`src/rtl/bus_arb_if.sv`:
```
// Shared-bus bundle: two requesting masters plus the single device port.
// Latency: none (wires only).
// Backpressure: masters hold req until their one-cycle ack; the device port has no stall.
interface bus_arb_if;
  // master 0 (MIPS core bridge side)
  logic        m0_req;
  logic        m0_we;
  logic [29:0] m0_addr;
  logic [31:0] m0_wd;
  logic [3:0]  m0_be;
  logic [31:0] m0_rd;
  logic        m0_ack;
  // master 1 (DMA / debug loader)
  logic        m1_req;
  logic        m1_we;
  logic [29:0] m1_addr;
  logic [31:0] m1_wd;
  logic [3:0]  m1_be;
  logic [31:0] m1_rd;
  logic        m1_ack;
  // device port
  logic        dev_en;
  logic        dev_we;
  logic [29:0] dev_addr;
  logic [31:0] dev_wd;
  logic [3:0]  dev_be;
  logic [31:0] dev_rd;
  // id of the current or last granted master
  logic        gnt;

  // arbiter view
  modport slave (
    input  m0_req, m0_we, m0_addr, m0_wd, m0_be,
    input  m1_req, m1_we, m1_addr, m1_wd, m1_be,
    input  dev_rd,
    output m0_rd, m0_ack, m1_rd, m1_ack,
    output dev_en, dev_we, dev_addr, dev_wd, dev_be, gnt
  );

  // requester / device-model view
  modport master (
    output m0_req, m0_we, m0_addr, m0_wd, m0_be,
    output m1_req, m1_we, m1_addr, m1_wd, m1_be,
    output dev_rd,
    input  m0_rd, m0_ack, m1_rd, m1_ack,
    input  dev_en, dev_we, dev_addr, dev_wd, dev_be, gnt
  );
endinterface

```
`src/rtl/bus_arb.sv`:
```
// Two-master bus arbiter/sequencer; ARB_RR_EN selects round-robin, else fixed priority to master 0.
// Latency: grant at sampling edge N, dev_en cycles N+1..N+WAIT_CYC, ack in cycle N+WAIT_CYC+1.
// Backpressure: requests only sampled in IDLE; one transaction per WAIT_CYC+2 cycles.
module bus_arb #(
  parameter int WAIT_CYC = 2
) (
  input logic      clk,
  input logic      rst,
  bus_arb_if.slave bus
);

  typedef enum logic [1:0] {
    IDLE   = 2'd0,
    ACCESS = 2'd1,
    ACK    = 2'd2
  } state_t;

  // counter value that marks the first access cycle; zero means a one-cycle access
  localparam logic [3:0] CNT_INIT = 4'(WAIT_CYC - 1);

  state_t      state_q;
  logic [3:0]  cnt_q;
  logic        we_q;
  logic        gnt_q;
  logic        dev_en_q;
  logic        dev_we_q;
  logic [29:0] dev_addr_q;
  logic [31:0] dev_wd_q;
  logic [3:0]  dev_be_q;
  logic [31:0] m0_rd_q;
  logic [31:0] m1_rd_q;
  logic        m0_ack_q;
  logic        m1_ack_q;

  logic        any_req;
  logic        win_m1;
  logic        sel_we;
  logic [29:0] sel_addr;
  logic [31:0] sel_wd;
  logic [3:0]  sel_be;

  assign any_req = bus.m0_req | bus.m1_req;

`ifdef ARB_RR_EN
  // round-robin: on a tie the master that was not granted last wins
  always_comb begin
    win_m1 = bus.m1_req;
    if (bus.m0_req && bus.m1_req) begin
      win_m1 = ~gnt_q;
    end
  end
`else
  // fixed priority: master 0 wins whenever it requests, master 1 may starve
  always_comb begin
    win_m1 = ~bus.m0_req;
  end
`endif

  // mux the winning master's request fields toward the device registers
  always_comb begin
    sel_we   = bus.m0_we;
    sel_addr = bus.m0_addr;
    sel_wd   = bus.m0_wd;
    sel_be   = bus.m0_be;
    if (win_m1) begin
      sel_we   = bus.m1_we;
      sel_addr = bus.m1_addr;
      sel_wd   = bus.m1_wd;
      sel_be   = bus.m1_be;
    end
  end

  // sequencer FSM with all outputs registered
  always_ff @(posedge clk or negedge rst) begin
    if (!rst) begin
      state_q    <= IDLE;
      cnt_q      <= 4'd0;
      we_q       <= 1'b0;
      gnt_q      <= 1'b1;   // makes master 0 the first round-robin winner
      dev_en_q   <= 1'b0;
      dev_we_q   <= 1'b0;
      dev_addr_q <= 30'd0;
      dev_wd_q   <= 32'd0;
      dev_be_q   <= 4'b0000;
      m0_rd_q    <= 32'd0;
      m1_rd_q    <= 32'd0;
      m0_ack_q   <= 1'b0;
      m1_ack_q   <= 1'b0;
    end else begin
      case (state_q)
        IDLE: begin
          m0_ack_q <= 1'b0;
          m1_ack_q <= 1'b0;
          if (any_req) begin
            gnt_q      <= win_m1;
            we_q       <= sel_we;
            dev_addr_q <= sel_addr;
            dev_wd_q   <= sel_wd;
            dev_be_q   <= sel_be;
            dev_en_q   <= 1'b1;
            // with a one-cycle access the first cycle is also the write cycle
            dev_we_q   <= sel_we && (CNT_INIT == 4'd0);
            cnt_q      <= CNT_INIT;
            state_q    <= ACCESS;
          end
        end

        ACCESS: begin
          if (cnt_q == 4'd0) begin
            // last access cycle: dev_rd is valid now
            dev_en_q <= 1'b0;
            dev_we_q <= 1'b0;
            dev_be_q <= 4'b0000;
            if (!we_q) begin
              if (gnt_q) begin
                m1_rd_q <= bus.dev_rd;
              end else begin
                m0_rd_q <= bus.dev_rd;
              end
            end
            if (gnt_q) begin
              m1_ack_q <= 1'b1;
            end else begin
              m0_ack_q <= 1'b1;
            end
            state_q <= ACK;
          end else begin
            cnt_q    <= cnt_q - 4'd1;
            // write strobe only in the cycle where the counter will read zero
            dev_we_q <= we_q && (cnt_q == 4'd1);
          end
        end

        ACK: begin
          m0_ack_q <= 1'b0;
          m1_ack_q <= 1'b0;
          state_q  <= IDLE;
        end

        default: begin
          m0_ack_q <= 1'b0;
          m1_ack_q <= 1'b0;
          dev_en_q <= 1'b0;
          dev_we_q <= 1'b0;
          dev_be_q <= 4'b0000;
          state_q  <= IDLE;
        end
      endcase
    end
  end

  assign bus.dev_en   = dev_en_q;
  assign bus.dev_we   = dev_we_q;
  assign bus.dev_addr = dev_addr_q;
  assign bus.dev_wd   = dev_wd_q;
  assign bus.dev_be   = dev_be_q;
  assign bus.m0_rd    = m0_rd_q;
  assign bus.m1_rd    = m1_rd_q;
  assign bus.m0_ack   = m0_ack_q;
  assign bus.m1_ack   = m1_ack_q;
  assign bus.gnt      = gnt_q;

endmodule

```
`src/flat_wrapper.sv`:
```
// flat-port wrapper written by rule: the top's interface ports become plain ports
module bus_arb_flat 
#(
  parameter int WAIT_CYC = 2
)
  (clk, rst, bus_m0_req, bus_m0_we, bus_m0_addr, bus_m0_wd, bus_m0_be, bus_m1_req, bus_m1_we, bus_m1_addr, bus_m1_wd, bus_m1_be, bus_dev_rd, bus_m0_rd, bus_m0_ack, bus_m1_rd, bus_m1_ack, bus_dev_en, bus_dev_we, bus_dev_addr, bus_dev_wd, bus_dev_be, bus_gnt);
  bus_arb_if bus_i ();
  input logic clk;
  input logic rst;
  input wire logic [$bits(bus_i.m0_req)-1:0] bus_m0_req;
  input wire logic [$bits(bus_i.m0_we)-1:0] bus_m0_we;
  input wire logic [$bits(bus_i.m0_addr)-1:0] bus_m0_addr;
  input wire logic [$bits(bus_i.m0_wd)-1:0] bus_m0_wd;
  input wire logic [$bits(bus_i.m0_be)-1:0] bus_m0_be;
  input wire logic [$bits(bus_i.m1_req)-1:0] bus_m1_req;
  input wire logic [$bits(bus_i.m1_we)-1:0] bus_m1_we;
  input wire logic [$bits(bus_i.m1_addr)-1:0] bus_m1_addr;
  input wire logic [$bits(bus_i.m1_wd)-1:0] bus_m1_wd;
  input wire logic [$bits(bus_i.m1_be)-1:0] bus_m1_be;
  input wire logic [$bits(bus_i.dev_rd)-1:0] bus_dev_rd;
  output wire logic [$bits(bus_i.m0_rd)-1:0] bus_m0_rd;
  output wire logic [$bits(bus_i.m0_ack)-1:0] bus_m0_ack;
  output wire logic [$bits(bus_i.m1_rd)-1:0] bus_m1_rd;
  output wire logic [$bits(bus_i.m1_ack)-1:0] bus_m1_ack;
  output wire logic [$bits(bus_i.dev_en)-1:0] bus_dev_en;
  output wire logic [$bits(bus_i.dev_we)-1:0] bus_dev_we;
  output wire logic [$bits(bus_i.dev_addr)-1:0] bus_dev_addr;
  output wire logic [$bits(bus_i.dev_wd)-1:0] bus_dev_wd;
  output wire logic [$bits(bus_i.dev_be)-1:0] bus_dev_be;
  output wire logic [$bits(bus_i.gnt)-1:0] bus_gnt;
  assign bus_i.m0_req = bus_m0_req;
  assign bus_i.m0_we = bus_m0_we;
  assign bus_i.m0_addr = bus_m0_addr;
  assign bus_i.m0_wd = bus_m0_wd;
  assign bus_i.m0_be = bus_m0_be;
  assign bus_i.m1_req = bus_m1_req;
  assign bus_i.m1_we = bus_m1_we;
  assign bus_i.m1_addr = bus_m1_addr;
  assign bus_i.m1_wd = bus_m1_wd;
  assign bus_i.m1_be = bus_m1_be;
  assign bus_i.dev_rd = bus_dev_rd;
  assign bus_m0_rd = bus_i.m0_rd;
  assign bus_m0_ack = bus_i.m0_ack;
  assign bus_m1_rd = bus_i.m1_rd;
  assign bus_m1_ack = bus_i.m1_ack;
  assign bus_dev_en = bus_i.dev_en;
  assign bus_dev_we = bus_i.dev_we;
  assign bus_dev_addr = bus_i.dev_addr;
  assign bus_dev_wd = bus_i.dev_wd;
  assign bus_dev_be = bus_i.dev_be;
  assign bus_gnt = bus_i.gnt;
  bus_arb #(.WAIT_CYC(WAIT_CYC)) u_core (.clk(clk), .rst(rst), .bus(bus_i));
endmodule
```
`config.mk`:
```
export PLATFORM = asap7
export DESIGN_NAME = bus_arb_flat
export DESIGN_NICKNAME = d
export VERILOG_FILES = /design/src/rtl/bus_arb_if.sv /design/src/rtl/bus_arb.sv /design/src/flat_wrapper.sv
export SDC_FILE = /design/constraint.sdc
export NUM_CORES = 1
export LEC_CHECK = 0
export ABC_AREA = 1
export BUFFER_PORTS_ARGS = -buffer_cell BUFx2_ASAP7_75t_R
export CAP_MARGIN = 20
export CORE_AREA = 1 1 16.5 16.7
export CORNER = TC
export DETAILED_ROUTE_END_ITERATION = 16
export DIE_AREA = 0 0 17.5 17.7
export GPL_TIMING_DRIVEN = 0
export HOLD_SLACK_MARGIN = 12.0
export PLACE_DENSITY = 0.81
export SLEW_MARGIN = 25
export SYNTH_ARGS = -nofsm -noshare
export SYNTH_HDL_FRONTEND = slang
export SYNTH_SLANG_ARGS = --single-unit
```
`constraint.sdc`:
```
# times in ps, capacitances in fF
create_clock -name clk -period 540 [get_ports clk]
set_input_delay 54 -clock clk [delete_from_list [all_inputs] [get_ports clk]]
set_output_delay 54 -clock clk [all_outputs]
set_load 5 [all_outputs]
```
==> results by group, run 1 <==
Final layout
  – Storage element area: 53.8 um2
  – Nets: 1,592
  – Layout cell share with drive strength beyond 1: 0.444
  – Area of the multi-input gates: 56.9 um2
  – Area delta synth->final: 36.7%
  – # fillers: 1,194
  – Commonest cells after routing, fill and taps aside: BUFx2 (428), DFFASRHQNx1 (142), TIEHIx1 (142)
  – Fin area: about 170 um2
  – Leading cell type in the layout, fill and taps excluded: BUFx2
  – N_diodes: 0
  – Non-Filler Instances: 1,548

Critical path
  – Highest net fanout along the worst path: 4
  – Crit. End Element: output port
  – Worst Setup Path Type: flop to output port
  – Crit path from: u_core.bus.gnt$_DFFE_PN1P_
  – Capturing element of the worst setup path: bus_gnt
  – Reg2reg start: u_core.cnt_q[0]$_DFFE_PN0P_
  – Reg2Reg Depth: 6
  – FF-to-FF setup slack: 259 ps
  – R2r endpoint: u_core.bus.m0_rd[7]$_DFFE_PN0P_
  – CP Launch Type: flop
  – Crit path DAT: 244 ps
  – Worst EP required: 486 ps

Die
  – Die footprint: around 310 um2
  – Cell row count: 57
  – Die height: 17.7 um
  – I/O pins: 305
  – Die width: 17.5 um
  – Initial Utilization: 0.516
  – Core Area: 238 um2

STA
  – # setup viols final: 0
  – Tmin final: between 200 and 300 ps
  – Tightest Pin Transition: 163 ps
  – Max Freq: 3360 MHz
  – Worst setup margin: 242 ps
  – RSZ-0062 raised after global routing: no
  – Slew Limit Fails: 0
  – Worst slew margin relative to its limit: 0.492
  – Final setup TNS: 0 ps
  – WHS: around 14 ps
  – Fin. Hold Viols: 0
  – Skew final: approximately 5.6 ps
  – Tcrit/Tclk final: 0.551

Clocking
  – CTS H-tree lvls: 4
  – Longest Clk Path Bufs: 2
  – CTS resizes: 0
  – Post-CTS Hold Buffers: 98
  – Post-CTS Setup Inserts: 0
  – CTS tree: built
  – Clock sink total: 142
  – Clk slew on worst S/H paths: 17 ps
  – Root Driver: BUFx4
  – TritonCTS Buffers: 17
  – Later-pin clock latency in the skew report: 84 ps

Power and ir drop
  – LEAKAGE: 114 nW
  – Power Dens Cells: between 10,000 and 15,000 nW/um2
  – Worst ir drop on vdd: 5.89 mV

Route
  – DR iter-0 viols: 172
  – Routed vias/inst: around 6.2
  – Final ANT Viol Nets: 0
  – DR vias: about 9,600
  – Initial DRT Pass Iterations: 4
  – # DRC: 0
  – Routed WL per cell: 1.99 um
  – Routed wire length: 3.08 mm

Run status
  – Run status: finished, final reports clean

Placement
  – Dpl cell area: roughly 160 um2
  – Placed insts: 1,415
  – Routability congestion estimate from global placement: 0.588
  – Pre-CTS setup slack: 262 ps
  – DPL Wire Length: 2.41 mm
  – IO Port Bufs: 304

Synth
  – Synthesis warning total: 1
  – Sequential area share after synthesis: 0.439
  – Syn Inst Count: ~850
  – Syn Area/Cell: 0.144 um2
  – Post-Synthesis Cell Area: 123 um2
  – Seq cells post-synth: 142
  – Yosys cell types: 22

Global route
  – GR Util M2: 0.255
  – M3 GRT Util: 0.241
  – M4 global-route usage: 0.0629
  – Vias in the first global route: 9,530
  – Global Route Usage Sum: 0.121
  – First-pass GRT wire length: 4.87 mm
  – Largest net degree at the start of global routing: 55
  – Total gr overflow: 0
  – GRT Max-Usage Layer: M2

Flow run
  – Maxcap violations: 0

Worst hold path
  – Hold crit path type: input port to flop
registers in the layout (all words and copies together) (netlist names):
| register | cells |
|---|---|
| u_core.state_q | 2 |
| u_core.bus.gnt | 1 |
| u_core.bus.dev_en | 1 |
| u_core.bus.dev_addr | 30 |
| u_core.bus.m1_rd | 32 |
| u_core.bus.dev_wd | 32 |
| u_core.bus.m0_ack | 1 |
| u_core.we_q | 1 |
| u_core.bus.dev_we | 1 |
| u_core.bus.m0_rd | 32 |
| u_core.bus.m1_ack | 1 |
| u_core.cnt_q | 4 |
| u_core.bus.dev_be | 4 |
stage by stage:
step / utilization / power (mW)
2_1_floorplan: - / 1.68
3_5_place_dp: 0.653 / 1.98
3_3_place_gp: 0.649 / 1.96
4_1_cts: 0.704 / 2.29
6_report: 0.705 / 2.28
5_1_grt: 0.705 / 2.35
layout make-up:
| class | instances | area share |
|---|---|---|
| clock inverter | 7 | 0.00374 |
| tap | 114 | 0.0198 |
| multi-input combinational | 511 | 0.339 |
| buffer | 54 | 0.0320 |
| tie | 142 | 0.0371 |
| clock buffer | 24 | 0.0261 |
| timing repair buffer | 408 | 0.182 |
| sequential | 142 | 0.321 |
| inverter | 146 | 0.0386 |
worst min-delay path by stage:
stage,startpoint,endpoint,slack [ps],cells past startpoint
after global routing,bus_m1_wd[16],u_core.bus.dev_wd[16]$_DFFE_PN0P_,12,3
after global placement,u_core.bus.dev_en$_DFFE_PN0P_,u_core.bus.dev_en$_DFFE_PN0P_,57,1
after floorplan,rst,u_core.bus.gnt$_DFFE_PN1P_,27,0
final,bus_m1_wd[20],u_core.bus.dev_wd[20]$_DFFE_PN0P_,14,3
after CTS,bus_m1_be[1],u_core.bus.dev_be[1]$_DFFE_PN0P_,12,5
after detailed placement,u_core.bus.dev_en$_DFFE_PN0P_,u_core.bus.dev_en$_DFFE_PN0P_,58,1
cell families (layout without fill, tap and decap cells):
group	Yosys count	after routing	share of synthesized area
AND/OR/NAND/NOR	302	302	0.296
buffers and inverters	200	639	0.0966
AO/OA/AOI/OAI	209	209	0.168
flip-flops	142	142	0.439
other	1	142	0.000357
layer usage:
| metal | routed length (um) | up-vias | part of all wire |
|---|---|---|---|
| M7 | 0 | - | 0 |
| M6 | 0 | 0 | 0 |
| M5 | 136 | 0 | 0.044 |
| M4 | 486 | 157 | 0.16 |
| M3 | 1490 | 774 | 0.48 |
| M2 | 970 | 5028 | 0.31 |
| M1 | - | 3649 | - |
worst max-delay path, cell delays in order (launching register included):
cell         delay (ps)
DFFASRHQNx1          90
INVx2                33
BUFx2                36
report_power, final:
group          total (mW)  internal, mW  switching (mW)
Combinational        1.37         0.483           0.885
Clock               0.297         0.170           0.126
Sequential          0.613         0.524          0.0884
synth_stat cells (all sizes together):
cell / count / area, um2
BUF: 54 / 5.37
NAND2: 93 / 12.0
INV: 146 / 6.47
OA21: 2 / 0.204
TIEHI: 1 / 0.0437
NAND3: 72 / 11.5
NOR2: 68 / 6.12
DFFASRHQN: 142 / 53.8
AND3: 1 / 0.204
NOR3: 2 / 0.583
AOI21: 8 / 0.933
OAI21: 72 / 8.40
OR4: 1 / 0.102
AND2: 65 / 5.69
AO21: 127 / 11.1
Power figures use the tool's default switching activity.
==> run 2: changes to the inputs <==
--- a/config.mk
+++ b/config.mk
@@ -8,13 +8,13 @@
 export ABC_AREA = 1
 export BUFFER_PORTS_ARGS = -buffer_cell BUFx2_ASAP7_75t_R
 export CAP_MARGIN = 20
-export CORE_AREA = 1 1 16.5 16.7
+export CORE_AREA = 1 1 17.1 17.3
 export CORNER = TC
 export DETAILED_ROUTE_END_ITERATION = 16
-export DIE_AREA = 0 0 17.5 17.7
+export DIE_AREA = 0 0 18.1 18.3
 export GPL_TIMING_DRIVEN = 0
 export HOLD_SLACK_MARGIN = 12.0
-export PLACE_DENSITY = 0.81
+export PLACE_DENSITY = 0.79
 export SLEW_MARGIN = 25
 export SYNTH_ARGS = -nofsm -noshare
 export SYNTH_HDL_FRONTEND = slang
==> constraint.sdc (replaced) <==
# times in ps, capacitances in fF
create_clock -name clk -period 260 [get_ports clk]
set_input_delay 26 -clock clk [delete_from_list [all_inputs] [get_ports clk]]
set_output_delay 26 -clock clk [all_outputs]
set_load 5 [all_outputs]
==> results by group, run 2 (synthesized netlist as in run 1, its figures left out) <==
Clocking
  – Later-pin clock latency in the skew report: 86 ps (+2 ps)
  – Clock sink total: 142 (unchanged)
  – TritonCTS Buffers: 17 (unchanged)
  – Longest Clk Path Bufs: 2 (unchanged)
  – CTS tree: built
  – CTS H-tree lvls: 4 (unchanged)
  – Clk slew on worst S/H paths: 17 ps (about the same)
  – Root Driver: BUFx4

STA
  – RSZ-0062 raised after global routing: yes
  – Fin. Hold Viols: 0 (unchanged)
  – Skew final: 8.07 ps (+2.46 ps)
  – Worst slew margin relative to its limit: 0.589 (+0.0968)
  – Tcrit/Tclk final: 0.985
  – Max Freq: about 3900 MHz
  – Slew Limit Fails: 0 (unchanged)
  – Tmin final: 256 ps
  – Tightest Pin Transition: 132 ps (-31.0 ps)
  – # setup viols final: 0 (unchanged)
  – Worst setup margin: 3.84 ps (-239 ps)
  – Final setup TNS: 0 ps (unchanged)

Critical path
  – CP Launch Type: flop
  – Crit-path slowest cell: DFFASRHQNx1
  – Highest net fanout along the worst path: 10 (+6)
  – Worst EP required: 324 ps (-162 ps)
  – Crit. End Element: flop
  – Worst Setup Path Type: flop to flop
  – Crit path DAT: 320 ps (+76 ps)
  – Critical Path Max Stage Delay: 75 ps (-15 ps)
  – Critical path cell sequence: INVx1, AND3x4, INVx3, BUFx3, OAI21x1, NAND2x2
  – Worst path buffer plus inverter count: 3 (+1)
  – Cell family with most CP delay: buffers and inverters

Final layout
  – Nets: 1,860 (+17%)
  – # fillers: 1,029 (-14%)
  – Area delta synth->final: 52.7%
  – Leading cell type in the layout, fill and taps excluded: BUFx2
  – Layout cell share with drive strength beyond 1: 0.531 (+0.0872)
  – Fin area: 187 um2 (+12%)
  – Area of the multi-input gates: 56.9 um2 (unchanged)
  – Commonest cells after routing, fill and taps aside: BUFx2 (678), DFFASRHQNx1 (142), TIEHIx1 (142)
  – Storage element area: 53.8 um2 (unchanged)
  – N_diodes: 0 (unchanged)
  – Final core occ: 0.721 (+0.0155)
  – Non-Filler Instances: 1,821 (+18%)

Route
  – Routed WL per cell: 2.04 um (+2.2%)
  – M2 WL: 1.07 mm (+9.8%)
  – # DRC: 0 (unchanged)
  – DR vias: 11,400 (+19%)
  – Routed wire length: 3.71 mm (+20%)
  – DR WL M4: 594 um (+22%)
  – Routed vias/inst: 6.26 (+0.92%)
  – DR iter-0 viols: 269 (+56%)
  – Final ANT Viol Nets: 0 (unchanged)
  – Initial DRT Pass Iterations: 4 (unchanged)
  – M3 wire length: 1.89 mm (+27%)

Placement
  – IO Port Bufs: 304 (unchanged)
  – Placed insts: 1,421 (+0.42%)
  – Pre-CTS setup slack: -17.8 ps (-280 ps)
  – Dpl cell area: 155 um2 (+0.13%)
  – Routability congestion estimate from global placement: 0.586 (-0.22%)
  – DPL Wire Length: 2.30 mm (-4.7%)

Die
  – I/O pins: 305 (unchanged)
  – Die footprint: 331 um2 (+6.9%)
  – Die height: 18.3 um (+3.4%)
  – Cell row count: 60 (+5.3%)
  – Die width: 18.1 um (+3.4%)
  – Initial Utilization: 0.472 (-0.0439)
  – Core Area: 260 um2 (+9.3%)

Global route
  – Largest net degree at the start of global routing: 61 (+11%)
  – Global Route Usage Sum: 0.125 (+0.00374)
  – Total gr overflow: 0 (unchanged)
  – Vias in the first global route: 10,700 (+12%)
  – First-pass GRT wire length: 5.36 mm (+10%)

Flow run
  – Maxcap violations: 0 (unchanged)

Run status
  – Run status: finished, final reports clean

Worst hold path
  – Hold crit path type: input port to flop

Power and ir drop
  – LEAKAGE: 133 nW (+17%)
  – Worst ir drop on vdd: 13.2 mV (+120%)
  – Power Dens Cells: 26,100 nW/um2 (+92%)
-- run 2: worst paths after layout --
check / depth (start not counted) / from / endpoint / slack [ps]
worst max-delay path: 6 / u_core.state_q[0]$_DFFE_PN0P_ / u_core.bus.m0_rd[1]$_DFFE_PN0P_ / 4
worst min-delay path: 7 / bus_m1_be[1] / u_core.bus.dev_be[1]$_DFFE_PN0P_ / 15
worst max register to register: 6 / u_core.state_q[0]$_DFFE_PN0P_ / u_core.bus.m0_rd[1]$_DFFE_PN0P_ / 4
worst min register to register: 1 / u_core.bus.dev_en$_DFFE_PN0P_ / u_core.bus.dev_en$_DFFE_PN0P_ / 56
max in group asynchronous: 6 / rst / u_core.bus.gnt$_DFFE_PN1P_ / 102
min in group asynchronous: 5 / rst / u_core.bus.m1_rd[24]$_DFFE_PN0P_ / 18
-- run 2: layout make-up --
type                            instances  area share
Multi-Input combinational cell        511       0.304
Timing Repair Buffer                  676       0.269
Inverter                              146      0.0346
Clock buffer                           17      0.0180
Tie cell                              142      0.0332
Clock inverter                         13     0.00615
Tap cell                              120      0.0187
Sequential cell                       142       0.288
Buffer                                 54      0.0291
-- run 2: per-layer routing --
metal	GRT usage	share of wire
M6	0	0
M5	0.0401	0.042
M4	0.0658	0.16
M2	0.253	0.29
M7	0	0
M3	0.256	0.51
-- run 2: where the power goes --
group | internal (mW) | switching [mW]
logic | 1.12 | 1.92
clock network | 0.293 | 0.283
registers | 1.09 | 0.174
total | 2.50 | 2.38
-- run 2: per-stage QoR --
step | hold slack, ps | power, mW
finish | 14.6 | 4.88
floorplan | -0.668 | 3.48
CTS | -17.0 | 4.81
detailed placement | 26.8 | 4.10
global route | 13.2 | 5.02
global placement | 56.5 | 4.07
-- run 2: tightest hold or removal path, stage by stage --
cell and delay [ps]:
BUFx2 15, NAND2x1 12, AOI21x1 10, BUFx2 18, NAND3x1 9, BUFx2 17, NAND2x1 8
-- run 2: what timing repair did --
item	CTS	global route
hold buffers	293	62
endpoints found under the setup margin	117	109
pin swaps	1	2
setup buffers	8	7
resized for setup	0	3
hold endpoints to repair	275	48
==> run 3: changes to the inputs <==
--- a/config.mk
+++ b/config.mk
@@ -6,7 +6,7 @@
 export NUM_CORES = 1
 export LEC_CHECK = 0
 export ABC_AREA = 1
-export BUFFER_PORTS_ARGS = -buffer_cell BUFx2_ASAP7_75t_R
+export BUFFER_PORTS_ARGS = -buffer_cell BUFx4_ASAP7_75t_R
 export CAP_MARGIN = 20
 export CORE_AREA = 1 1 17.1 17.3
 export CORNER = TC
@@ -14,7 +14,7 @@
 export DIE_AREA = 0 0 18.1 18.3
 export GPL_TIMING_DRIVEN = 0
 export HOLD_SLACK_MARGIN = 12.0
-export PLACE_DENSITY = 0.79
+export PLACE_DENSITY_LB_ADDON = 0.12
 export SLEW_MARGIN = 25
 export SYNTH_ARGS = -nofsm -noshare
 export SYNTH_HDL_FRONTEND = slang
==> results by group, run 3 (synthesized netlist as in run 1, its figures left out) <==
Run status
  – Run status: finished, final reports clean

Power and ir drop
  – LEAKAGE: 145 nW (+9.4%)
  – Tot Pwr: 5.02 mW (+3.0%)
  – Power Dens Cells: 26,100 nW/um2 (about the same)
  – Worst ir drop on vdd: 14.2 mV (+7.1%)

Route
  – # DRC: 0 (unchanged)
  – Routed vias/inst: 5.93 (-5.3%)
  – Routed WL per cell: 1.81 um (-11%)
  – DR iter-0 viols: 160 (-41%)
  – Routed wire length: 3.20 mm (-14%)
  – Initial DRT Pass Iterations: 4 (unchanged)
  – DR vias: 10,500 (-8.0%)
  – Final ANT Viol Nets: 0 (unchanged)

Critical path
  – Critical path cell sequence: INVx1, AND3x4, INVx3, BUFx3, OAI21x1, NAND2x2
  – Worst EP required: 324 ps (about the same)
  – Worst Setup Path Type: flop to flop
  – Crit. End Element: flop
  – Critical Path Max Stage Delay: 75 ps (about the same)
  – CP Launch Type: flop
  – Cell family with most CP delay: buffers and inverters
  – Worst path buffer plus inverter count: 3 (unchanged)
  – Crit-path slowest cell: DFFASRHQNx1
  – Crit path DAT: 317 ps (-3 ps)
  – Highest net fanout along the worst path: 10 (unchanged)

Final layout
  – Area of the multi-input gates: 56.9 um2 (unchanged)
  – N_diodes: 0 (unchanged)
  – Final core occ: 0.741 (+0.0209)
  – # fillers: 1,242 (+21%)
  – Area delta synth->final: 57.1%
  – Layout cell share with drive strength beyond 1: 0.517 (-0.0145)
  – Fin area: 193 um2 (+2.9%)
  – Leading cell type in the layout, fill and taps excluded: BUFx2
  – Commonest cells after routing, fill and taps aside: BUFx2 (328), BUFx4 (304), DFFASRHQNx1 (142), TIEHIx1 (142), INVx1 (141)
  – Storage element area: 53.8 um2 (unchanged)
  – Nets: 1,809 (-2.7%)
  – Non-Filler Instances: 1,770 (-2.8%)

Global route
  – Total gr overflow: 0 (unchanged)
  – GR Util M2: 0.241 (-0.0117)
  – GRT Max-Usage Layer: M2
  – Largest net degree at the start of global routing: 63 (+3.3%)
  – Vias in the first global route: 10,400 (-3.3%)
  – Global Route Usage Sum: 0.118 (-0.00722)
  – First-pass GRT wire length: 5.06 mm (-5.7%)
  – M3 GRT Util: 0.241 (-0.0157)
  – M4 global-route usage: 0.0570 (-0.00882)

Clocking
  – CTS tree: built
  – Root Driver: BUFx4
  – Clk slew on worst S/H paths: 16 ps (about the same)
  – Clock sink total: 142 (unchanged)
  – Later-pin clock latency in the skew report: 84 ps (-2 ps)
  – CTS H-tree lvls: 4 (unchanged)
  – Longest Clk Path Bufs: 2 (unchanged)
  – CTS resizes: 0 (unchanged)
  – TritonCTS Buffers: 17 (unchanged)

Placement
  – Pre-CTS setup slack: -18.5 ps (-0.720 ps)
  – IO Port Bufs: 304 (unchanged)
  – Placed insts: 1,421 (unchanged)
  – Dpl cell area: 164 um2 (+5.7%)
  – Routability congestion estimate from global placement: 0.557 (-4.9%)
  – DPL Wire Length: 2.28 mm (-0.76%)

Die
  – Cell row count: 60 (unchanged)
  – Initial Utilization: 0.472 (unchanged)
  – Die footprint: 331 um2 (unchanged)
  – Die height: 18.3 um (unchanged)
  – Core Area: 260 um2 (unchanged)
  – Die width: 18.1 um (unchanged)
  – I/O pins: 305 (unchanged)

STA
  – Max Freq: 3950 MHz (+1.2%)
  – Final setup TNS: 0 ps (unchanged)
  – Worst slew margin relative to its limit: 0.370 (-0.218)
  – Tcrit/Tclk final: 0.974 (-0.0117)
  – Slew Limit Fails: 0 (unchanged)
  – RSZ-0062 raised after global routing: no
  – Tmin final: 253 ps (-3.04 ps)
  – Fin. Hold Viols: 0 (unchanged)
  – Worst setup margin: 6.87 ps (+3.04 ps)
  – WHS: 15.0 ps (+0.371 ps)
  – # setup viols final: 0 (unchanged)
  – Skew final: 5.32 ps (-2.75 ps)
  – Tightest Pin Transition: 201 ps (+69.8 ps)

Worst hold path
  – Hold crit path type: input port to flop

Flow run
  – Maxcap violations: 0 (unchanged)
==> run 3: what timing repair did <==
action	CTS	global route
setup endpoints to repair	117	89
hold buffers	293	14
cloned	0	0
endpoints found under the hold margin	274	7
setup buffers	9	3
pin swaps	2	1
==> run 3: path summary, 6_finish.rpt <==
| check | start | to | slack (ps) | depth (start not counted) |
|---|---|---|---|---|
| max in group asynchronous | rst | u_core.bus.m1_rd[8]$_DFFE_PN0P_ | 89 | 6 |
| hold / removal | bus_dev_rd[3] | u_core.bus.m0_rd[3]$_DFFE_PN0P_ | 15 | 5 |
| min in group asynchronous | rst | u_core.bus.dev_wd[30]$_DFFE_PN0P_ | 23 | 5 |
| setup / recovery | u_core.state_q[0]$_DFFE_PN0P_ | u_core.bus.m1_rd[2]$_DFFE_PN0P_ | 7 | 6 |
| hold reg to reg | u_core.bus.dev_en$_DFFE_PN0P_ | u_core.bus.dev_en$_DFFE_PN0P_ | 57 | 1 |
| setup reg to reg | u_core.state_q[0]$_DFFE_PN0P_ | u_core.bus.m1_rd[2]$_DFFE_PN0P_ | 7 | 6 |
==> run 3: area by class of cell <==
class                   count  area share
clock buffers              19      0.0189
flip-flops and latches    142       0.279
repair buffers            625       0.288
inverters                 146      0.0336
tie cells                 142      0.0322
plain buffers              54      0.0279
clock inverters            11     0.00651
well taps                 120      0.0182
multi-input cells         511       0.295
==> run 3: metal layers <==
layer  vias to the layer above  wire, um
M7                           -         0
M6                           0         0
M5                           0       151
M4                         176       407
M3                         693      1620
M2                        5547      1030
M1                        4082         -
==> run 3: tightest hold or removal path, delay by kind of cell <==
kind,cells,cell delay (ps)
simple gates,2,26
buf+inv,3,61
==> run 3: report_power, final <==
part	switching (mW)	internal (mW)	total (mW)
Combinational	1.88	1.30	3.18
Clock	0.278	0.311	0.589
Sequential	0.167	1.09	1.26
Total	2.32	2.70	5.02
